Note: the PDK is modified. The flow below ran on ASAP7 with modified .lib files, in which the cells' delays, pin capacitances and power were randomly rescaled. The results are therefore not those of the original ASAP7. The other PDK files (.lef, .gds, wire RC) are unchanged.

`config.mk`:
```
export PLATFORM = asap7
export DESIGN_NAME = vga_layer_compositor
export DESIGN_NICKNAME = d
export VERILOG_FILES = /design/src/rtl/vga_layer_compositor.sv
export SDC_FILE = /design/constraint.sdc
export NUM_CORES = 1
export LEC_CHECK = 0
export BUFFER_PORTS_ARGS = -buffer_cell BUFx3_ASAP7_75t_R
export CAP_MARGIN = 20
export CORE_MARGIN = 1
export CORE_UTILIZATION = 23
export CORNER = WC
export DETAILED_ROUTE_END_ITERATION = 10
export PLACE_DENSITY = 0.52
export SKIP_CTS_REPAIR_TIMING = 1
export SYNTH_ARGS = -nofsm -noshare
export SYNTH_HDL_FRONTEND = slang
export SYNTH_SLANG_ARGS = --single-unit
export WC_NLDM_LIB_FILES = /design/modified/asap7sc7p5t_AO_RVT_SS_nldm_211120.lib /design/modified/asap7sc7p5t_INVBUF_RVT_SS_nldm_220122.lib /design/modified/asap7sc7p5t_OA_RVT_SS_nldm_211120.lib /design/modified/asap7sc7p5t_SIMPLE_RVT_SS_nldm_211120.lib /design/modified/asap7sc7p5t_SEQ_RVT_SS_nldm_220123.lib
```
`constraint.sdc`:
```
# times in ps, capacitances in fF
create_clock -name clk -period 1180 [get_ports clk]
set_input_delay 118 -clock clk [delete_from_list [all_inputs] [get_ports clk]]
set_output_delay 118 -clock clk [all_outputs]
set_load 3 [all_outputs]
```
`src/rtl/vga_layer_compositor.sv`:
```
// ---------------------------------------------------------------------------
// vga_layer_compositor
//
// Pipelined per-pixel compositor between the VGA timing generator and the
// DAC output register.
//
// Build option: define VGA_COMP_BLINK_EN to enable the sprite-0
// invulnerability blink. When it is undefined, hit_pulse is ignored and
// sprite 0 is always eligible.
//
// Image composition
//   - NUM_SPR solid-colour sprite layers are drawn over a ROM background.
//   - Index 0 has the highest priority.
//   - Sprite attributes are latched on frame_start, so a frame never tears.
//
// Mode-change fade
//   - A change of game mode runs a frame-counted fade-out, then a fade-in.
//   - The new mode is latched at the darkest point of the fade.
//
// Ports
//   clk, rst_n          pixel clock, asynchronous active-low reset
//   pix_x/pix_y         current pixel coordinates
//   pix_valid           pixel lies in the active region
//   frame_start         1-clk pulse ahead of each frame
//   gamemode            requested mode (00 start, 01 play, 10 pause, 11 over)
//   spr_en/x/y/w/h/rgb  flattened per-sprite attributes (sprite i at slice i)
//   hit_pulse           player hit event (blink build only)
//   bg_rgb              background ROM data, ROM_LAT clocks after its pixel
//   rgb/rgb_valid       composited colour, ROM_LAT+2 clocks after the pixel
//   shown_mode          mode currently rendered
//   fade_busy           fade transition in progress
// ---------------------------------------------------------------------------
module vga_layer_compositor #(
    parameter int NUM_SPR   = 10,
    parameter int ROM_LAT   = 1,
    parameter int FADE_STEP = 1,
    parameter int BLINK_FR  = 8
) (
    input  logic                  clk,
    input  logic                  rst_n,
    input  logic [9:0]            pix_x,
    input  logic [8:0]            pix_y,
    input  logic                  pix_valid,
    input  logic                  frame_start,
    input  logic [1:0]            gamemode,
    input  logic [NUM_SPR-1:0]    spr_en,
    input  logic [NUM_SPR*10-1:0] spr_x,
    input  logic [NUM_SPR*9-1:0]  spr_y,
    input  logic [NUM_SPR*10-1:0] spr_w,
    input  logic [NUM_SPR*9-1:0]  spr_h,
    input  logic [NUM_SPR*12-1:0] spr_rgb,
    input  logic                  hit_pulse,
    input  logic [11:0]           bg_rgb,
    output logic [11:0]           rgb,
    output logic                  rgb_valid,
    output logic [1:0]            shown_mode,
    output logic                  fade_busy
);

    typedef enum logic [1:0] {
        ST_IDLE     = 2'd0,
        ST_FADE_OUT = 2'd1,
        ST_FADE_IN  = 2'd2
    } state_t;

    localparam logic [4:0] STEP5 = 5'(FADE_STEP);

    // Subtract the fade level from each 4-bit channel, saturating at zero.
    function automatic logic [11:0] fade_rgb(input logic [11:0] c, input logic [3:0] lvl);
        logic [11:0] r;
        r = 12'h000;
        for (int k = 0; k < 3; k++) begin
            r[k*4 +: 4] = (c[k*4 +: 4] > lvl) ? (c[k*4 +: 4] - lvl) : 4'h0;
        end
        return r;
    endfunction

    // Shadow copies of the sprite attributes.
    logic [NUM_SPR-1:0]    sh_en_r;
    logic [NUM_SPR*10-1:0] sh_x_r;
    logic [NUM_SPR*9-1:0]  sh_y_r;
    logic [NUM_SPR*10-1:0] sh_w_r;
    logic [NUM_SPR*9-1:0]  sh_h_r;
    logic [NUM_SPR*12-1:0] sh_rgb_r;

    // Fade state.
    state_t      state_r;
    logic [3:0]  level_r;
    logic [1:0]  shown_mode_r;
    logic        fade_busy_r;
    logic [3:0]  level_up_s;
    logic [3:0]  level_dn_s;
    logic [4:0]  level_sum_s;

    // Hit test and pipeline.
    logic [NUM_SPR-1:0]         elig_s;
    logic [NUM_SPR-1:0]         spr_hit_s;
    logic                       hit_s;
    logic [11:0]                hit_col_s;
    logic                       sprites_on_s;
    logic                       spr0_ok_s;
    logic [ROM_LAT-1:0]         hit_pipe_r;
    logic [ROM_LAT-1:0]         vld_pipe_r;
    logic [ROM_LAT-1:0][11:0]   col_pipe_r;
    logic                       mux_vld_r;
    logic [11:0]                mux_rgb_r;
    logic                       rgb_valid_r;
    logic [11:0]                rgb_r;

`ifdef VGA_COMP_BLINK_EN
    localparam int BLINK_W = $clog2(BLINK_FR + 1);
    logic [BLINK_W-1:0] blink_cnt_r;

    // Blink counter: a hit (re)loads it and wins over the frame decrement.
    always_ff @(posedge clk or negedge rst_n) begin
        if (!rst_n) begin
            blink_cnt_r <= {BLINK_W{1'b0}};
        end else if (hit_pulse) begin
            blink_cnt_r <= BLINK_W'(BLINK_FR);
        end else if (frame_start && (blink_cnt_r != {BLINK_W{1'b0}})) begin
            blink_cnt_r <= blink_cnt_r - BLINK_W'(1);
        end
    end

    assign spr0_ok_s = ~blink_cnt_r[0];
`else
    logic unused_s;
    assign unused_s  = hit_pulse;
    assign spr0_ok_s = 1'b1;
`endif

    // Sprites are hidden entirely while the start screen is shown.
    assign sprites_on_s = (shown_mode_r != 2'b00);

    // Per-sprite hit test. Ends are widened by one bit so a sprite clips at the edge.
    for (genvar g = 0; g < NUM_SPR; g++) begin : g_hit
        logic [10:0] x_end_s;
        logic [9:0]  y_end_s;
        logic        in_x_s;
        logic        in_y_s;
        assign x_end_s = {1'b0, sh_x_r[g*10 +: 10]} + {1'b0, sh_w_r[g*10 +: 10]};
        assign y_end_s = {1'b0, sh_y_r[g*9 +: 9]} + {1'b0, sh_h_r[g*9 +: 9]};
        assign in_x_s  = (pix_x >= sh_x_r[g*10 +: 10]) && ({1'b0, pix_x} < x_end_s);
        assign in_y_s  = (pix_y >= sh_y_r[g*9 +: 9]) && ({1'b0, pix_y} < y_end_s);
        assign elig_s[g]    = (g == 0) ? spr0_ok_s : 1'b1;
        assign spr_hit_s[g] = sh_en_r[g] & in_x_s & in_y_s & elig_s[g] & sprites_on_s;
    end

    // Priority select: walk from the highest index down so the lowest index wins.
    always_comb begin
        hit_s     = 1'b0;
        hit_col_s = 12'h000;
        for (int i = NUM_SPR - 1; i >= 0; i--) begin
            if (spr_hit_s[i]) begin
                hit_s     = 1'b1;
                hit_col_s = sh_rgb_r[i*12 +: 12];
            end else begin
                hit_s     = hit_s;
                hit_col_s = hit_col_s;
            end
        end
    end

    // Saturating next fade levels in both directions.
    always_comb begin
        level_sum_s = {1'b0, level_r} + STEP5;
        if (level_sum_s > 5'd15) begin
            level_up_s = 4'hF;
        end else begin
            level_up_s = level_sum_s[3:0];
        end
        if ({1'b0, level_r} > STEP5) begin
            level_dn_s = level_r - STEP5[3:0];
        end else begin
            level_dn_s = 4'h0;
        end
    end

    // Latch sprite attributes once per frame.
    always_ff @(posedge clk or negedge rst_n) begin
        if (!rst_n) begin
            sh_en_r  <= {NUM_SPR{1'b0}};
            sh_x_r   <= {NUM_SPR*10{1'b0}};
            sh_y_r   <= {NUM_SPR*9{1'b0}};
            sh_w_r   <= {NUM_SPR*10{1'b0}};
            sh_h_r   <= {NUM_SPR*9{1'b0}};
            sh_rgb_r <= {NUM_SPR*12{1'b0}};
        end else if (frame_start) begin
            sh_en_r  <= spr_en;
            sh_x_r   <= spr_x;
            sh_y_r   <= spr_y;
            sh_w_r   <= spr_w;
            sh_h_r   <= spr_h;
            sh_rgb_r <= spr_rgb;
        end
    end

    // Fade FSM: the mode is swapped only at the darkest level.
    always_ff @(posedge clk or negedge rst_n) begin
        if (!rst_n) begin
            state_r      <= ST_IDLE;
            level_r      <= 4'h0;
            shown_mode_r <= 2'b00;
            fade_busy_r  <= 1'b0;
        end else if (frame_start) begin
            case (state_r)
                ST_IDLE: begin
                    if (gamemode != shown_mode_r) begin
                        state_r     <= ST_FADE_OUT;
                        fade_busy_r <= 1'b1;
                    end
                end
                ST_FADE_OUT: begin
                    if (level_r == 4'hF) begin
                        shown_mode_r <= gamemode;
                        state_r      <= ST_FADE_IN;
                    end else begin
                        level_r <= level_up_s;
                    end
                end
                ST_FADE_IN: begin
                    if (level_r == 4'h0) begin
                        state_r     <= ST_IDLE;
                        fade_busy_r <= 1'b0;
                    end else begin
                        level_r <= level_dn_s;
                    end
                end
                default: begin
                    state_r     <= ST_IDLE;
                    level_r     <= 4'h0;
                    fade_busy_r <= 1'b0;
                end
            endcase
        end
    end

    // Delay the hit result, colour and valid to line up with the ROM data.
    always_ff @(posedge clk or negedge rst_n) begin
        if (!rst_n) begin
            hit_pipe_r <= {ROM_LAT{1'b0}};
            vld_pipe_r <= {ROM_LAT{1'b0}};
            col_pipe_r <= {ROM_LAT*12{1'b0}};
        end else begin
            hit_pipe_r[0] <= hit_s;
            vld_pipe_r[0] <= pix_valid;
            col_pipe_r[0] <= hit_col_s;
            for (int i = 1; i < ROM_LAT; i++) begin
                hit_pipe_r[i] <= hit_pipe_r[i-1];
                vld_pipe_r[i] <= vld_pipe_r[i-1];
                col_pipe_r[i] <= col_pipe_r[i-1];
            end
        end
    end

    // Layer mux stage, followed by the fade into the output register.
    always_ff @(posedge clk or negedge rst_n) begin
        if (!rst_n) begin
            mux_vld_r   <= 1'b0;
            mux_rgb_r   <= 12'h000;
            rgb_valid_r <= 1'b0;
            rgb_r       <= 12'h000;
        end else begin
            mux_vld_r   <= vld_pipe_r[ROM_LAT-1];
            mux_rgb_r   <= !vld_pipe_r[ROM_LAT-1] ? 12'h000 :
                           (hit_pipe_r[ROM_LAT-1] ? col_pipe_r[ROM_LAT-1] : bg_rgb);
            rgb_valid_r <= mux_vld_r;
            rgb_r       <= mux_vld_r ? fade_rgb(mux_rgb_r, level_r) : 12'h000;
        end
    end

    assign rgb        = rgb_r;
    assign rgb_valid  = rgb_valid_r;
    assign shown_mode = shown_mode_r;
    assign fade_busy  = fade_busy_r;

endmodule

```
`asap7_excerpts/config.mk`:
```
# Excerpt of asap7/config.mk
# The design's config.mk overrides what is set with ?=.
export DONT_USE_CELLS          = *x1p*_ASAP7* *xp*_ASAP7*
export DONT_USE_CELLS          += SDF* ICG*
export IO_PLACER_H             ?= M4
export IO_PLACER_V             ?= M5
export MIN_ROUTING_LAYER       ?= M2
export MIN_CLK_ROUTING_LAYER   ?= M4
export MAX_ROUTING_LAYER       ?= M7
```
`asap7_excerpts/tech.lef`:
```
# Excerpt of asap7/lef/asap7_tech_1x_201209.lef
LAYER M1
  TYPE ROUTING ;
  DIRECTION VERTICAL ;
  PITCH 0.036 ;
  WIDTH 0.018 ;
END M1
LAYER M2
  TYPE ROUTING ;
  DIRECTION HORIZONTAL ;
  WIDTH 0.018 ;
  PITCH 0.045 0.036 ;
END M2
LAYER M3
  TYPE ROUTING ;
  DIRECTION VERTICAL ;
  PITCH 0.036 ;
  WIDTH 0.018 ;
END M3
LAYER M4
  TYPE ROUTING ;
  DIRECTION HORIZONTAL ;
  PITCH 0.048 ;
  WIDTH 0.024 ;
END M4
LAYER M5
  TYPE ROUTING ;
  DIRECTION VERTICAL ;
  PITCH 0.048 ;
  WIDTH 0.024 ;
END M5
LAYER M6
  TYPE ROUTING ;
  DIRECTION HORIZONTAL ;
  PITCH 0.064 ;
  WIDTH 0.032 ;
END M6
LAYER M7
  TYPE ROUTING ;
  DIRECTION VERTICAL ;
  PITCH 0.064 ;
  WIDTH 0.032 ;
  TYPE ROUTING ;
  DIRECTION VERTICAL ;
END M7
# Excerpt of asap7/lef/asap7sc7p5t_28_R_1x_220121a.lef
SITE asap7sc7p5t
  CLASS CORE ;
  SIZE 0.054 BY 0.270 ;
END asap7sc7p5t
```
`asap7_excerpts/setRC.tcl`:
```
# Excerpt of asap7/setRC.tcl
# Resistance in kohm and capacitance in fF, per um of wire. Final timing uses extracted values instead.
set_layer_rc -layer M2 -resistance 4.62311E-02 -capacitance 1.84542E-01
set_layer_rc -layer M3 -resistance 3.63251E-02 -capacitance 1.53955E-01
set_layer_rc -layer M4 -resistance 2.03083E-02 -capacitance 1.89434E-01
set_layer_rc -layer M5 -resistance 1.93005E-02 -capacitance 1.71593E-01
set_layer_rc -layer M6 -resistance 1.18619E-02 -capacitance 1.76146E-01
set_layer_rc -layer M7 -resistance 1.25311E-02 -capacitance 1.47030E-01
set_wire_rc -signal -resistance 3.23151E-02 -capacitance 1.73323E-01
set_wire_rc -clock -resistance 5.13971E-02 -capacitance 1.44549E-01
```
`asap7_excerpts/modified/cells.lib`:
```
/* Modified .lib (not the original ASAP7 values) */
/* Excerpt of the modified library that the flow read. It holds, for a selection of cell families,
   the type with the most instances after synthesis of the first run. Some cells of the worst setup
   path after layout of the first run are included. Some of that path's arcs have their delay table,
   with only the index points near the path's slews and loads. Where several tables fit an arc's
   edges, the slowest sets its delay; tables that set no delay on this path are left out. The other
   tables are samples, cut to their first index points. Units and nominal conditions, the same in
   each file, are given once. Other cells, attributes and tables are omitted. */
/* /design/modified/asap7sc7p5t_AO_RVT_SS_nldm_211120.lib (modified) */
library (asap7sc7p5t_AO_RVT_SS_nldm_211120) {
  delay_model : table_lookup;
  capacitive_load_unit (1,ff);
  leakage_power_unit : "1pW";
  time_unit : "1ps";
  voltage_unit : "1V";
  nom_voltage : 0.63;
  lu_table_template (delay_template_7x7_x1) {
    variable_1 : input_net_transition;
    variable_2 : total_output_net_capacitance;
  }
  power_lut_template (power_template_7x7_x1) {
    variable_1 : input_transition_time;
    variable_2 : total_output_net_capacitance;
  }
  cell (AO21x1_ASAP7_75t_R) {
    area : 0.08748;
    leakage_power () {
      value : 1340.28;
    }
    pin (Y) {
      direction : output;
      function : "(A1 * A2) + (B)";
      timing () {
        related_pin : "B";
        timing_sense : positive_unate;
        timing_type : combinational;
        when : "(!A1 * A2)";
        cell_fall (delay_template_7x7_x1) {
          index_1 ("10, 20");
          index_2 ("0.72, 1.44");
          values ( \
            "22.7895, 26.0247", \
            "24.4305, 27.6737" \
          );
        }
      }
      internal_power () {
        related_pin : "B";
        when : "(!A1 * !A2)";
        rise_power (power_template_7x7_x1) {
          index_1 ("5, 10, 20");
          index_2 ("0.72, 1.44");
          values ( \
            "0.120548, 0.124503", \
            "0.117057, 0.121164", \
            "0.110636, 0.114271" \
          );
        }
      }
    }
    pin (A1) {
      direction : input;
      capacitance : 0.715163;
    }
    pin (A2) {
      direction : input;
      capacitance : 0.73427;
    }
    pin (B) {
      direction : input;
      capacitance : 0.735506;
    }
  }
}
/* /design/modified/asap7sc7p5t_INVBUF_RVT_SS_nldm_220122.lib (modified) */
library (asap7sc7p5t_INVBUF_RVT_SS_nldm_211120) {
  lu_table_template (delay_template_7x7_x1) {
    variable_1 : input_net_transition;
    variable_2 : total_output_net_capacitance;
  }
  cell (BUFx2_ASAP7_75t_R) {
    area : 0.0729;
    leakage_power () {
      value : 1603.02;
    }
    pin (Y) {
      direction : output;
      function : "A";
      timing () {
        related_pin : "A";
        timing_sense : positive_unate;
        timing_type : combinational;
        cell_rise (delay_template_7x7_x1) {
          index_1 ("5, 10, 20");
          index_2 ("1.44, 2.88, 5.76");
          values ( \
            "18.3053, 22.2786, 29.5241", \
            "19.7281, 23.7192, 30.8901", \
            "22.4228, 26.3778, 33.6299" \
          );
        }
      }
    }
    pin (A) {
      direction : input;
      capacitance : 0.592605;
    }
  }
  cell (INVx1_ASAP7_75t_R) {
    area : 0.04374;
    leakage_power () {
      value : 523.297;
    }
    pin (Y) {
      direction : output;
      function : "!A";
      timing () {
        related_pin : "A";
        timing_sense : negative_unate;
        timing_type : combinational;
        cell_fall (delay_template_7x7_x1) {
          index_1 ("40, 80, 160");
          index_2 ("1.44, 2.88");
          values ( \
            "21.6508, 29.3703", \
            "29.6745, 40.5056", \
            "40.3602, 55.285" \
          );
        }
      }
    }
    pin (A) {
      direction : input;
      capacitance : 0.677156;
    }
  }
}
/* /design/modified/asap7sc7p5t_OA_RVT_SS_nldm_211120.lib (modified) */
library (asap7sc7p5t_OA_RVT_SS_nldm_211120) {
  lu_table_template (delay_template_7x7_x1) {
    variable_1 : input_net_transition;
    variable_2 : total_output_net_capacitance;
  }
  cell (OA211x2_ASAP7_75t_R) {
    area : 0.11664;
    pin (Y) {
      direction : output;
      function : "(A1 * B * C) + (A2 * B * C)";
      timing () {
        related_pin : "C";
        timing_sense : positive_unate;
        timing_type : combinational;
        when : "(A1 * A2 * B)";
        cell_fall (delay_template_7x7_x1) {
          index_1 ("5, 10, 20");
          index_2 ("1.44, 2.88, 5.76");
          values ( \
            "38.7153, 43.1354, 50.0363", \
            "39.8224, 44.2196, 51.1173", \
            "42.1791, 46.5835, 53.4472" \
          );
        }
      }
    }
    pin (A1) {
      direction : input;
      capacitance : 0.466094;
    }
    pin (A2) {
      direction : input;
      capacitance : 0.495845;
    }
    pin (B) {
      direction : input;
      capacitance : 0.37589;
    }
    pin (C) {
      direction : input;
      capacitance : 0.386411;
    }
  }
  cell (OA21x2_ASAP7_75t_R) {
    area : 0.10206;
    leakage_power () {
      value : 1821.85;
    }
    pin (Y) {
      direction : output;
      function : "(A1 * B) + (A2 * B)";
    }
    pin (A1) {
      direction : input;
      capacitance : 0.528395;
    }
    pin (A2) {
      direction : input;
      capacitance : 0.559212;
    }
    pin (B) {
      direction : input;
      capacitance : 0.547556;
    }
  }
}
/* /design/modified/asap7sc7p5t_SIMPLE_RVT_SS_nldm_211120.lib (modified) */
library (asap7sc7p5t_SIMPLE_RVT_SS_nldm_211120) {
  lu_table_template (delay_template_7x7_x1) {
    variable_1 : input_net_transition;
    variable_2 : total_output_net_capacitance;
  }
  power_lut_template (power_template_7x7_x1) {
    variable_1 : input_transition_time;
    variable_2 : total_output_net_capacitance;
  }
  cell (AND2x2_ASAP7_75t_R) {
    area : 0.08748;
    leakage_power () {
      value : 1242.15;
    }
    pin (Y) {
      direction : output;
      function : "(A * B)";
    }
    pin (A) {
      direction : input;
      capacitance : 0.554895;
    }
    pin (B) {
      direction : input;
      capacitance : 0.608081;
    }
  }
  cell (AND2x4_ASAP7_75t_R) {
    area : 0.1458;
    pin (Y) {
      direction : output;
      function : "(A * B)";
      timing () {
        related_pin : "A";
        timing_sense : positive_unate;
        timing_type : combinational;
        cell_rise (delay_template_7x7_x1) {
          index_1 ("40, 80");
          index_2 ("23.04, 46.08");
          values ( \
            "61.3948, 93.6981", \
            "68.212, 100.515" \
          );
        }
      }
    }
    pin (A) {
      direction : input;
      capacitance : 1.18149;
    }
    pin (B) {
      direction : input;
      capacitance : 1.13444;
    }
  }
  cell (MAJx2_ASAP7_75t_R) {
    area : 0.13122;
    leakage_power () {
      value : 1426.04;
    }
    pin (Y) {
      direction : output;
      function : "(A * B) + (A * C) + (B * C)";
      timing () {
        related_pin : "C";
        timing_sense : positive_unate;
        timing_type : combinational;
        when : "(!A * B)";
        cell_fall (delay_template_7x7_x1) {
          index_1 ("20, 40, 80");
          index_2 ("1.44, 2.88");
          values ( \
            "52.8719, 59.1838", \
            "59.0582, 65.3588", \
            "69.2613, 75.774" \
          );
        }
      }
    }
    pin (A) {
      direction : input;
      capacitance : 0.622586;
    }
    pin (B) {
      direction : input;
      capacitance : 1.17178;
    }
    pin (C) {
      direction : input;
      capacitance : 0.988536;
    }
  }
  cell (NAND2x1_ASAP7_75t_R) {
    area : 0.08748;
    leakage_power () {
      value : 836.318;
    }
    pin (Y) {
      direction : output;
      function : "(!A) + (!B)";
      timing () {
        related_pin : "A";
        timing_sense : negative_unate;
        timing_type : combinational;
        cell_rise (delay_template_7x7_x1) {
          index_1 ("5, 10");
          index_2 ("0.72, 1.44, 2.88");
          values ( \
            "18.1154, 23.8596, 35.1059", \
            "20.1053, 25.8988, 37.1917" \
          );
        }
      }
    }
    pin (A) {
      direction : input;
      capacitance : 1.29486;
    }
    pin (B) {
      direction : input;
      capacitance : 1.29422;
    }
  }
  cell (NOR2x1_ASAP7_75t_R) {
    area : 0.08748;
    leakage_power () {
      value : 960.296;
    }
    pin (Y) {
      direction : output;
      function : "(!A * !B)";
      timing () {
        related_pin : "A";
        timing_sense : negative_unate;
        timing_type : combinational;
        cell_rise (delay_template_7x7_x1) {
          index_1 ("5, 10, 20");
          index_2 ("0.72, 1.44");
          values ( \
            "9.2035, 12.2726", \
            "10.2807, 13.3725", \
            "12.1455, 15.2604" \
          );
        }
      }
      internal_power () {
        related_pin : "B";
        rise_power (power_template_7x7_x1) {
          index_1 ("5, 10");
          index_2 ("0.72, 1.44, 2.88");
          values ( \
            "0.229201, 0.232536, 0.234368", \
            "0.223055, 0.227057, 0.230404" \
          );
        }
      }
    }
    pin (A) {
      direction : input;
      capacitance : 1.43851;
    }
    pin (B) {
      direction : input;
      capacitance : 1.46215;
    }
  }
  cell (OR2x2_ASAP7_75t_R) {
    area : 0.08748;
    leakage_power () {
      value : 1087.42;
    }
    pin (Y) {
      direction : output;
      function : "(A) + (B)";
    }
    pin (A) {
      direction : input;
      capacitance : 0.643326;
    }
    pin (B) {
      direction : input;
      capacitance : 0.662077;
    }
  }
  cell (OR3x1_ASAP7_75t_R) {
    area : 0.08748;
    pin (Y) {
      direction : output;
      function : "(A) + (B) + (C)";
      timing () {
        related_pin : "B";
        timing_sense : positive_unate;
        timing_type : combinational;
        cell_fall (delay_template_7x7_x1) {
          index_1 ("5, 10, 20, 40, 80");
          index_2 ("0.72, 1.44, 2.88");
          values ( \
            "36.4706, 41.2131, 48.9772", \
            "37.4251, 42.1675, 49.9277", \
            "39.2327, 43.9799, 51.7443", \
            "42.9757, 47.7355, 55.4669", \
            "49.4246, 54.3757, 62.3839" \
          );
        }
      }
    }
    pin (A) {
      direction : input;
      capacitance : 0.746883;
    }
    pin (B) {
      direction : input;
      capacitance : 0.694828;
    }
    pin (C) {
      direction : input;
      capacitance : 0.695537;
    }
  }
  cell (TIEHIx1_ASAP7_75t_R) {
    area : 0.04374;
    leakage_power () {
      value : 0.902816;
    }
    pin (H) {
      direction : output;
      function : "1";
    }
  }
  cell (XNOR2x2_ASAP7_75t_R) {
    area : 0.16038;
    leakage_power () {
      value : 2558.37;
    }
    pin (Y) {
      direction : output;
      function : "(A * B) + (!A * !B)";
      timing () {
        related_pin : "B";
        timing_sense : negative_unate;
        timing_type : combinational;
        when : "!A";
        cell_fall (delay_template_7x7_x1) {
          index_1 ("20, 40");
          index_2 ("1.44, 2.88");
          values ( \
            "58.7491, 64.627", \
            "64.4337, 70.3212" \
          );
        }
      }
    }
    pin (A) {
      direction : input;
      capacitance : 1.11872;
    }
    pin (B) {
      direction : input;
      capacitance : 1.0649;
    }
  }
}
/* /design/modified/asap7sc7p5t_SEQ_RVT_SS_nldm_220123.lib (modified) */
library (asap7sc7p5t_SEQ_RVT_SS_nldm_220123) {
  lu_table_template (delay_template_7x7) {
    variable_1 : input_net_transition;
    variable_2 : total_output_net_capacitance;
  }
  power_lut_template (passive_power_template_7x1) {
    variable_1 : input_transition_time;
  }
  cell (DFFASRHQNx1_ASAP7_75t_R) {
    area : 0.37908;
    leakage_power () {
      value : 1681.84;
    }
    pin (QN) {
      direction : output;
      function : "IQN";
      timing () {
        related_pin : "CLK";
        timing_sense : non_unate;
        timing_type : rising_edge;
        cell_fall (delay_template_7x7) {
          index_1 ("10, 20");
          index_2 ("2.88, 5.76, 11.52");
          values ( \
            "100.462, 119.972, 151.039", \
            "103.961, 123.479, 154.527" \
          );
        }
      }
    }
    pin (CLK) {
      direction : input;
      capacitance : 0.47738;
      internal_power () {
        when : "(!D * !RESETN * !SETN * !QN)";
        rise_power (passive_power_template_7x1) {
          index_1 ("5, 10");
          values ( \
            "0.301421, 0.299188" \
          );
        }
      }
    }
    pin (D) {
      direction : input;
      capacitance : 0.580592;
    }
    pin (RESETN) {
      direction : input;
      capacitance : 0.774428;
    }
    pin (SETN) {
      direction : input;
      capacitance : 1.12905;
    }
    ff (IQN,IQNN) {
      clear : "!SETN";
      clocked_on : "CLK";
      next_state : "!D";
      preset : "!RESETN";
    }
  }
}
```
The following results are with the modified .lib, not the original.
Use of the excerpt's cells after synthesis of the first run
{"lib_cell": "AO21x1", "n": 609, "area_um2": 53.275}
{"lib_cell": "DFFASRHQNx1", "n": 559, "area_um2": 211.906}
{"lib_cell": "NOR2x1", "n": 457, "area_um2": 39.978}
{"lib_cell": "BUFx2", "n": 315, "area_um2": 22.964}
{"lib_cell": "INVx1", "n": 226, "area_um2": 9.885}
{"lib_cell": "MAJx2", "n": 216, "area_um2": 28.344}
{"lib_cell": "AND2x2", "n": 187, "area_um2": 16.359}
{"lib_cell": "XNOR2x2", "n": 184, "area_um2": 29.510}
{"lib_cell": "OR2x2", "n": 104, "area_um2": 9.098}
{"lib_cell": "OA21x2", "n": 93, "area_um2": 9.492}
{"lib_cell": "OA211x2", "n": 89, "area_um2": 10.381}
{"lib_cell": "NAND2x1", "n": 68, "area_um2": 5.949}
{"lib_cell": "OR3x1", "n": 51, "area_um2": 4.461}
{"lib_cell": "AND2x4", "n": 1, "area_um2": 0.146}
{"lib_cell": "TIEHIx1", "n": 1, "area_um2": 0.044}
{"lib_cell": "types not in the excerpt (30)", "n": 634, "area_um2": 93.749}
{"lib_cell": "total", "n": 3794, "area_um2": 545.540}

Cell delays on the worst setup path of the routed design of the first run
With extracted wires. A load is pins plus wire; the timer also models wire resistance, so a delay can differ from the table's value at that load.
{"block": "layout_launch", "kind": "register to register", "launch_clock_arrival_ps": 91.1}
{"lib_cell": "DFFASRHQNx1", "arc": "CLK to QN", "edges": "rise to fall", "wire_delay_in_ps": 0.0, "input_slew_ps": 16.2, "load_cap_fF": 3.66, "cell_delay_ps": 107.8}
{"lib_cell": "OR2x2", "arc": "A to Y", "edges": "fall to fall", "wire_delay_in_ps": 0.1, "input_slew_ps": 65.4, "load_cap_fF": 2.33, "cell_delay_ps": 45.1}
{"lib_cell": "MAJx2", "arc": "C to Y", "edges": "fall to fall", "wire_delay_in_ps": 0.1, "input_slew_ps": 20.0, "load_cap_fF": 1.75, "cell_delay_ps": 54.2}
{"lib_cell": "FAx1", "arc": "CI to CON", "edges": "fall to rise", "wire_delay_in_ps": 0.1, "input_slew_ps": 25.9, "load_cap_fF": 0.96, "cell_delay_ps": 42.9}
{"lib_cell": "INVx1", "arc": "A to Y", "edges": "rise to fall", "wire_delay_in_ps": 0.1, "input_slew_ps": 79.7, "load_cap_fF": 1.70, "cell_delay_ps": 31.5}
{"lib_cell": "FAx1", "arc": "CI to CON", "edges": "fall to rise", "wire_delay_in_ps": 0.2, "input_slew_ps": 34.0, "load_cap_fF": 0.86, "cell_delay_ps": 44.2}
{"lib_cell": "INVx1", "arc": "A to Y", "edges": "rise to fall", "wire_delay_in_ps": 0.1, "input_slew_ps": 77.4, "load_cap_fF": 1.66, "cell_delay_ps": 30.7}
{"lib_cell": "FAx1", "arc": "CI to CON", "edges": "fall to rise", "wire_delay_in_ps": 0.1, "input_slew_ps": 33.0, "load_cap_fF": 1.76, "cell_delay_ps": 57.5}
{"lib_cell": "INVx1", "arc": "A to Y", "edges": "rise to fall", "wire_delay_in_ps": 0.4, "input_slew_ps": 100.7, "load_cap_fF": 2.70, "cell_delay_ps": 42.7}
{"lib_cell": "FAx1", "arc": "CI to CON", "edges": "fall to rise", "wire_delay_in_ps": 0.2, "input_slew_ps": 47.1, "load_cap_fF": 1.82, "cell_delay_ps": 63.5}
{"lib_cell": "XOR2x2", "arc": "A to Y", "edges": "rise to rise", "wire_delay_in_ps": 0.1, "input_slew_ps": 106.9, "load_cap_fF": 1.23, "cell_delay_ps": 54.5}
{"lib_cell": "XNOR2x2", "arc": "B to Y", "edges": "rise to fall", "wire_delay_in_ps": 0.1, "input_slew_ps": 21.2, "load_cap_fF": 1.98, "cell_delay_ps": 61.2}
{"lib_cell": "AND2x2", "arc": "B to Y", "edges": "fall to fall", "wire_delay_in_ps": 0.2, "input_slew_ps": 24.1, "load_cap_fF": 1.52, "cell_delay_ps": 30.8}
{"lib_cell": "OR3x1", "arc": "B to Y", "edges": "fall to fall", "wire_delay_in_ps": 0.1, "input_slew_ps": 15.4, "load_cap_fF": 0.66, "cell_delay_ps": 38.0}
{"lib_cell": "AO22x1", "arc": "B1 to Y", "edges": "fall to fall", "wire_delay_in_ps": 0.1, "input_slew_ps": 15.5, "load_cap_fF": 0.59, "cell_delay_ps": 27.5}
{"lib_cell": "OA211x2", "arc": "C to Y", "edges": "fall to fall", "wire_delay_in_ps": 0.1, "input_slew_ps": 11.3, "load_cap_fF": 0.73, "cell_delay_ps": 38.0}
{"lib_cell": "AO221x1", "arc": "C to Y", "edges": "fall to fall", "wire_delay_in_ps": 0.1, "input_slew_ps": 15.3, "load_cap_fF": 0.52, "cell_delay_ps": 31.7}
{"lib_cell": "OA211x2", "arc": "B to Y", "edges": "fall to fall", "wire_delay_in_ps": 0.0, "input_slew_ps": 13.5, "load_cap_fF": 1.71, "cell_delay_ps": 39.6}
{"lib_cell": "AOI21x1", "arc": "B to Y", "edges": "fall to rise", "wire_delay_in_ps": 0.2, "input_slew_ps": 18.0, "load_cap_fF": 6.44, "cell_delay_ps": 37.4}
{"lib_cell": "AND2x4", "arc": "A to Y", "edges": "rise to rise", "wire_delay_in_ps": 3.7, "input_slew_ps": 74.9, "load_cap_fF": 39.54, "cell_delay_ps": 84.1}
{"lib_cell": "AOI211x1", "arc": "A2 to Y", "edges": "rise to fall", "wire_delay_in_ps": 2.0, "input_slew_ps": 140.7, "load_cap_fF": 0.73, "cell_delay_ps": 38.6}
{"lib_cell": "OR3x1", "arc": "B to Y", "edges": "fall to fall", "wire_delay_in_ps": 0.0, "input_slew_ps": 39.5, "load_cap_fF": 0.87, "cell_delay_ps": 43.9}
{"lib_cell": "AO21x1", "arc": "B to Y", "edges": "fall to fall", "wire_delay_in_ps": 0.1, "input_slew_ps": 17.4, "load_cap_fF": 0.65, "cell_delay_ps": 23.7}
{"block": "layout_capture", "arrival_time_ps": 1168.3, "required_time_ps": 1262.1, "setup_slack_ps": 93.8}

The following results are with the modified .lib, not the original.
==> results of run 1 <==
through the flow:
| stage | instance area [sq um] | total power [mW] | worst slack (ps) |
|---|---|---|---|
| floorplan | 570 | 1.30 | 177 |
| global placement | 613 | 1.41 | 79.8 |
| detailed placement | 613 | 1.41 | 81.8 |
| CTS | 634 | 1.90 | 72.2 |
| global route | 634 | 1.95 | 36.8 |
| finish | 634 | 1.89 | 93.8 |
power by group:
| group | total, mW | internal, mW | switching [mW] |
|---|---|---|---|
| combinational | 0.734 | 0.440 | 0.291 |
| clock | 0.492 | 0.295 | 0.196 |
| sequential | 0.665 | 0.579 | 0.0853 |
| total | 1.89 | 1.31 | 0.572 |
cells by family after synthesis:
| group | count (synthesis) |
|---|---|
| buf+inv | 550 |
| flops | 559 |
| compound gates | 1197 |
| xor+xnor | 260 |
| fa+ha+maj | 273 |
| simple gates | 954 |
| other cells | 1 |
area by class of cell:
class	count	area (sq um)
fill	10400	1730
multi-input combinational	2684	300
sequential	559	212
timing repair buffer	610	54.1
tie	559	24.5
clock buffer	53	18.4
tap	451	13.2
inverter	226	9.93
clock inverter	15	2.48
cell usage after synthesis (57+ instances only):
cell	count
AO22x1	64
NAND2x1	68
OR2x2	104
NOR2x1	457
BUFx2	315
OA22x2	65
XOR2x2	73
INVx1	226
MAJx2	216
AO21x1	609
FAx1	57
AND2x2	187
OA21x2	93
XNOR2x2	184
DFFASRHQNx1	559
OA211x2	89
critical path, delay by kind of cell (launching register included):
kind | cells | cell delay (ps)
flip-flops | 1 | 108
AO/OA/AOI/OAI | 7 | 236
XOR/XNOR | 2 | 116
buffers and inverters | 3 | 105
adder cells (fa/ha/maj) | 5 | 262
AND/OR/NAND/NOR | 5 | 242
sequential cells by signal, indices dropped and copies added (netlist names), 2 cells and up:
| register | cells |
|---|---|
| sh_w_r | 100 |
| col_pipe_r | 12 |
| sh_h_r | 90 |
| sh_rgb_r | 120 |
| mux_rgb_r | 12 |
| state_r | 2 |
| sh_y_r | 90 |
| sh_en_r | 10 |
| sh_x_r | 100 |
| level_r | 4 |
| shown_mode | 2 |
| rgb | 12 |
path summary, 6_finish.rpt:
check | from | endpoint | slack [ps] | cells past startpoint
max | sh_h_r[18] | col_pipe_r[10] | 94 | 22
min | pix_valid | vld_pipe_r | 15 | 1
max reg2reg | sh_h_r[18] | col_pipe_r[10] | 94 | 22
min reg2reg | fade_busy | fade_busy | 75 | 1
max in group asynchronous | rst_n | sh_h_r[34] | 891 | 3
min in group asynchronous | rst_n | sh_w_r[49] | 36 | 1
layer usage:
layer  part of all wire  GRT usage  routed length [um]
M2                 0.39      0.179                6630
M7                    0          0                   0
M6                    0          0                   0
M5                0.037     0.0186                 635
M4                 0.10     0.0272                1760
M3                 0.47      0.155                8070
==> flow_metrics.py, run 1 <==
metrics = {
    "run_status": {
        "status": "completed",
    },
    "detailed_routing": {
        "vias": 39800,
        "dr.first_iter.drc_count": 1075,
        "ant_nets": 0,
        "route.detailed.drc": 0,
        "wl_um": 17100,
        "wire_per_inst_um": 3.32,
        "viasPerCell": 7.72,
        "firstDrtPassIters": 4,
    },
    "critical_path": {
        "cp_common_cell": "FAx1",
        "cp.arrival_ps": 1168,
        "max_stage_delay_ps": 108,
        "critPathLaunchType": "flop",
        "worstPathMaxFanout": 25,
        "cp_cell_sequence": "OR2x2 -> MAJx2 -> FAx1 -> INVx1 -> FAx1 -> INVx1 -> FAx1 -> INVx1 -> FAx1 -> XOR2x2 -> XNOR2x2 -> AND2x2 -> OR3x1 -> AO22x1 -> OA211x2 -> AO221x1 -> OA211x2 -> AOI21x1 -> AND2x4 -> AOI211x1 -> OR3x1 -> AO21x1",
        "slowest_stage": "DFFASRHQNx1",
        "cp.required_ps": 1262,
        "critPathKind": "flop to flop",
        "cp-end-kind": "flop",
    },
    "synth": {
        "synth_xor_area_frac": 0.0765,
        "syn_area_sq_um": 546,
        "yosysUniqueCellTypes": 45,
        "yosys.area_share.adder": 0.0733,
        "ys_warn_count": 1,
        "synthesis.instances": 3794,
        "synth_comb_area_leader": "compound AO/OA/AOI/OAI gates",
        "synth-simple-area-share": 0.157,
        "ys_seq_elements": 559,
        "synth_compound_area_frac": 0.243,
        "yosys_most_used_dff": "DFFASRHQNx1",
        "avgSynthCellArea_sq_um": 0.144,
        "netlist.area_leader.share": 0.388,
        "async_flop_share": 1.00,
        "synth.area.top_cells": "DFFASRHQNx1, AO21x1, NOR2x1",
        "ys_seq_area_frac": 0.388,
        "synth_area_leader_cell": "DFFASRHQNx1",
    },
    "die": {
        "start_util": 0.231,
        "die_y_um": 50.7,
        "core_sq_um": 2360,
        "fp.dieArea_sq_um": 2570,
        "fp.dieW_um": 50.7,
        "num_rows": 180,
        "io_pins": 564,
    },
    "sta": {
        "rsz0062_at_grt": "no",
        "timing.slew.headroom": 0.0920,
        "fmax_mhz": 921,
        "finalCritPeriodShare": 0.921,
        "setup_tns_ps": 0,
        "fin_crit_ps": 1086,
        "drv_slew": 0,
        "fin_skew_ps": 12.5,
        "finalSetupViolCount": 0,
        "hold_viol_final": 0,
        "hold_ws_ps": 14.9,
        "worst_pin_slew_ps": 291,
    },
    "clocking": {
        "cts-root-buf": "BUFx16f",
        "cts_tree": "built",
        "cts_buffer_depth": 3,
        "path_clk_slew_ps": 22,
        "htree_levels": 2,
        "numCtsBuffers": 37,
        "clk_latency_ps": 97,
        "cts.sinks": 559,
    },
    "global_routing": {
        "grt_max_degree": 91,
        "globalRouteTotalUtil": 0.0777,
        "grt_overflow": 0,
        "grt_pass1_vias": 35700,
        "grt_pass1_wl_um": 23900,
    },
    "placement": {
        "dp_cells": 5088,
        "place_hpwl_um": 13200,
        "portBuffers": 562,
        "place.gp.congestion": 0.562,
    },
    "pwr": {
        "peakVddDrop_v": 0.00224,
        "power.density_nw_per_um2": 2980,
        "p_leak_nw": 4020,
    },
    "cells_and_area": {
        "diodes": 0,
        "drive_gt1_frac": 0.374,
        "area_growth_pct": 16.3,
        "nNetsFinal": 5282,
        "layout_common_cells": "AO21x1, BUFx3, DFFASRHQNx1, TIEHIx1, NOR2x1",
        "final_common_cell": "AO21x1",
        "fin_util": 0.268,
        "stdcell_count": 5157,
    },
    "min_path": {
        "hp-class": "input pin to flop",
    },
    "flow_run": {
        "max_cap_viol_count": 0,
    },
}
Power figures use the tool's default switching activity.
==> run 2: changes to the inputs <==
ABC_AREA = 1   (was not set)
The following results are with the modified .lib, not the original.
==> flow_metrics.py, run 2 <==
metrics = {
    "synth": {
        "synth_compound_area_frac": 0.292,
        "yosys_most_used_dff": "DFFASRHQNx1",
        "netlist.area_leader.share": 0.363,
        "synth.area.top_cells": "DFFASRHQNx1, NOR2x1, AO21x1",
        "ys_seq_area_frac": 0.363,
        "synth_area_leader_cell": "DFFASRHQNx1",
        "synth_comb_area_leader": "compound AO/OA/AOI/OAI gates",
        "ys_seq_elements": 559,
        "ys_warn_count": 1,
        "yosys.area_share.adder": 0.0267,
        "synth-simple-area-share": 0.203,
        "avgSynthCellArea_sq_um": 0.130,
        "synth_xor_area_frac": 0.0405,
        "synth.most_common_cell": "NOR2x1",
        "netlist_top_cells_count": "NOR2x1, AO21x1, DFFASRHQNx1, INVx1, OAI21x1",
        "yosysUniqueCellTypes": 42,
        "synthesis.instances": 4484,
        "syn_area_sq_um": 583,
        "async_flop_share": 1.00,
    },
    "clocking": {
        "clk_latency_ps": 98,
        "cts_buffer_depth": 3,
        "cts_tree": "built",
        "path_clk_slew_ps": 17,
        "cts.sinks": 559,
        "htree_levels": 2,
        "numCtsBuffers": 37,
        "cts-root-buf": "BUFx16f",
    },
    "pwr": {
        "sw_frac_of_total": 0.345,
        "p_comb_frac": 0.403,
        "seqPwrFrac": 0.349,
        "power.density_nw_per_um2": 2850,
        "p_leak_nw": 4350,
        "p_sw_mw": 0.666,
        "peakVddDrop_v": 0.00124,
        "p_int_mw": 1.26,
        "p_clk_frac": 0.248,
    },
    "run_status": {
        "status": "completed",
    },
    "flow_run": {
        "max_cap_viol_count": 0,
    },
    "global_routing": {
        "grt_max_degree": 79,
        "grt_pass1_vias": 39000,
        "grt_pass1_wl_um": 25300,
        "grt_overflow": 0,
        "globalRouteTotalUtil": 0.0766,
    },
    "sta": {
        "worst_pin_slew_ps": 292,
        "finalCritPeriodShare": 0.901,
        "setup_tns_ps": 0,
        "finalSetupViolCount": 0,
        "fin_skew_ps": 12.7,
        "hold_viol_final": 0,
        "timing.slew.headroom": 0.0861,
        "drv_slew": 0,
        "fin_crit_ps": 1064,
        "fmax_mhz": 940,
        "rsz0062_at_grt": "no",
    },
    "cells_and_area": {
        "area_growth_pct": 16.2,
        "largest_reg_flops": 120,
        "diodes": 0,
        "top_regs": "sh_rgb_r (120), sh_w_r (100), sh_x_r (100)",
        "fin_util": 0.268,
        "nNetsFinal": 6016,
        "largest_register": "sh_rgb_r",
        "drive_gt1_frac": 0.227,
        "layout_common_cells": "NOR2x1, AO21x1, BUFx3",
        "final_common_cell": "NOR2x1",
    },
    "critical_path": {
        "ff2ff_path_depth": 21,
        "cp.required_ps": 1238,
        "cp.arrival_ps": 1122,
        "crit_buf_inv": 5,
        "max_stage_delay_ps": 110,
        "critPathKind": "flop to flop",
        "path_depth": 21,
        "cp-end-kind": "flop",
        "path_delay_family": "buffers and inverters",
        "critPathLaunchType": "flop",
        "cp_cell_sequence": "XNOR2x2 -> OR3x1 -> OA21x2 -> FAx1 -> INVx1 -> FAx1 -> INVx1 -> FAx1 -> INVx1 -> FAx1 -> INVx1 -> OR3x1 -> AO21x1 -> XNOR2x2 -> OA22x2 -> AND2x2 -> OAI21x1 -> NOR2x1 -> INVx1 -> OAI21x1 -> OAI21x1",
        "worstPathMaxFanout": 13,
        "cp_common_cell": "INVx1",
        "slowest_stage": "INVx1",
    },
    "die": {
        "num_rows": 186,
        "io_pins": 564,
        "fp.dieW_um": 52.4,
        "die_y_um": 52.4,
        "fp.dieArea_sq_um": 2740,
        "start_util": 0.231,
        "core_sq_um": 2530,
    },
    "detailed_routing": {
        "dr.first_iter.drc_count": 997,
        "viasPerCell": 7.18,
        "route.detailed.drc": 0,
        "vias": 43100,
        "wl_um": 17800,
        "wl_m4_um": 1560,
        "ant_nets": 0,
        "dr_wl_m3_um": 8280,
        "m2_length_um": 7220,
        "firstDrtPassIters": 4,
        "wire_per_inst_um": 2.97,
    },
    "placement": {
        "place.gp.congestion": 0.570,
        "portBuffers": 562,
        "place_hpwl_um": 14000,
    },
    "min_path": {
        "hp-class": "input pin to asynchronous set/reset pin",
    },
}
run 2: power groups by stage:
| stage | clock network (mW) | registers, mW | logic, mW |
|---|---|---|---|
| 3_3_place_gp | 0 | 0.682 | 0.778 |
| 6_report | 0.480 | 0.674 | 0.778 |
| 4_1_cts | 0.489 | 0.675 | 0.784 |
| 2_1_floorplan | 0 | 0.652 | 0.692 |
| 5_1_grt | 0.504 | 0.678 | 0.815 |
| 3_5_place_dp | 0 | 0.682 | 0.782 |
run 2: worst paths after layout:
path                               startpoint             to  slack (ps)
worst max-delay path               sh_y_r[19]  col_pipe_r[3]         116
worst min-delay path                    rst_n     sh_y_r[58]          21
worst max register to register     sh_y_r[19]  col_pipe_r[3]         116
worst min register to register  col_pipe_r[8]   mux_rgb_r[8]          87
max in group asynchronous               rst_n   sh_rgb_r[49]         850
min in group clk                    pix_valid     vld_pipe_r          21
run 2: worst register-to-register path, stage by stage, from the launching register on:
cell and delay (ps):
DFFASRHQNx1 109, XNOR2x2 80, OR3x1 44, OA21x2 22, FAx1 37, INVx1 30
FAx1 43, INVx1 31, FAx1 51, INVx1 44, FAx1 47, INVx1 35
OR3x1 53, AO21x1 29, XNOR2x2 44, OA22x2 31, AND2x2 28, OAI21x1 41
NOR2x1 71, INVx1 114, OAI21x1 29, OAI21x1 17
run 2: cells by family after synthesis:
group / after synthesis
AND/OR/NAND/NOR: 1322
AO/OA/AOI/OAI: 1582
XOR/XNOR: 147
adder cells (fa/ha/maj): 87
flip-flops: 559
buffers and inverters: 786
other: 1
run 2: per-stage QoR:
step	total power, mW	setup WS (ps)	area [sq um]	hold slack, ps	std cells
floorplan	1.34	253	608	84.4	5042
global placement	1.46	135	657	89.9	5932
detailed placement	1.46	133	657	90.1	5932
finish	1.93	116	678	20.7	5998
global route	2.00	77.5	678	8.82	5998
CTS	1.95	122	678	-2.69	5998
run 2: area by class of cell:
| type | instances | area [sq um] |
|---|---|---|
| fillers | 11400 | 1850 |
| multi-input cells | 3138 | 328 |
| flip-flops and latches | 559 | 212 |
| repair buffers | 625 | 55.1 |
| tie cells | 559 | 24.5 |
| inverters | 491 | 21.6 |
| clock buffers | 44 | 16.8 |
| well taps | 560 | 16.3 |
| clock inverters | 22 | 3.43 |
run 2: metal layers:
layer,global-route usage,vias up,part of all wire
M1,-,15900,-
M2,0.184,24700,0.41
M3,0.150,2122,0.46
M4,0.0212,413,0.088
M5,0.0195,2,0.042
M6,0,0,0
M7,0,-,0
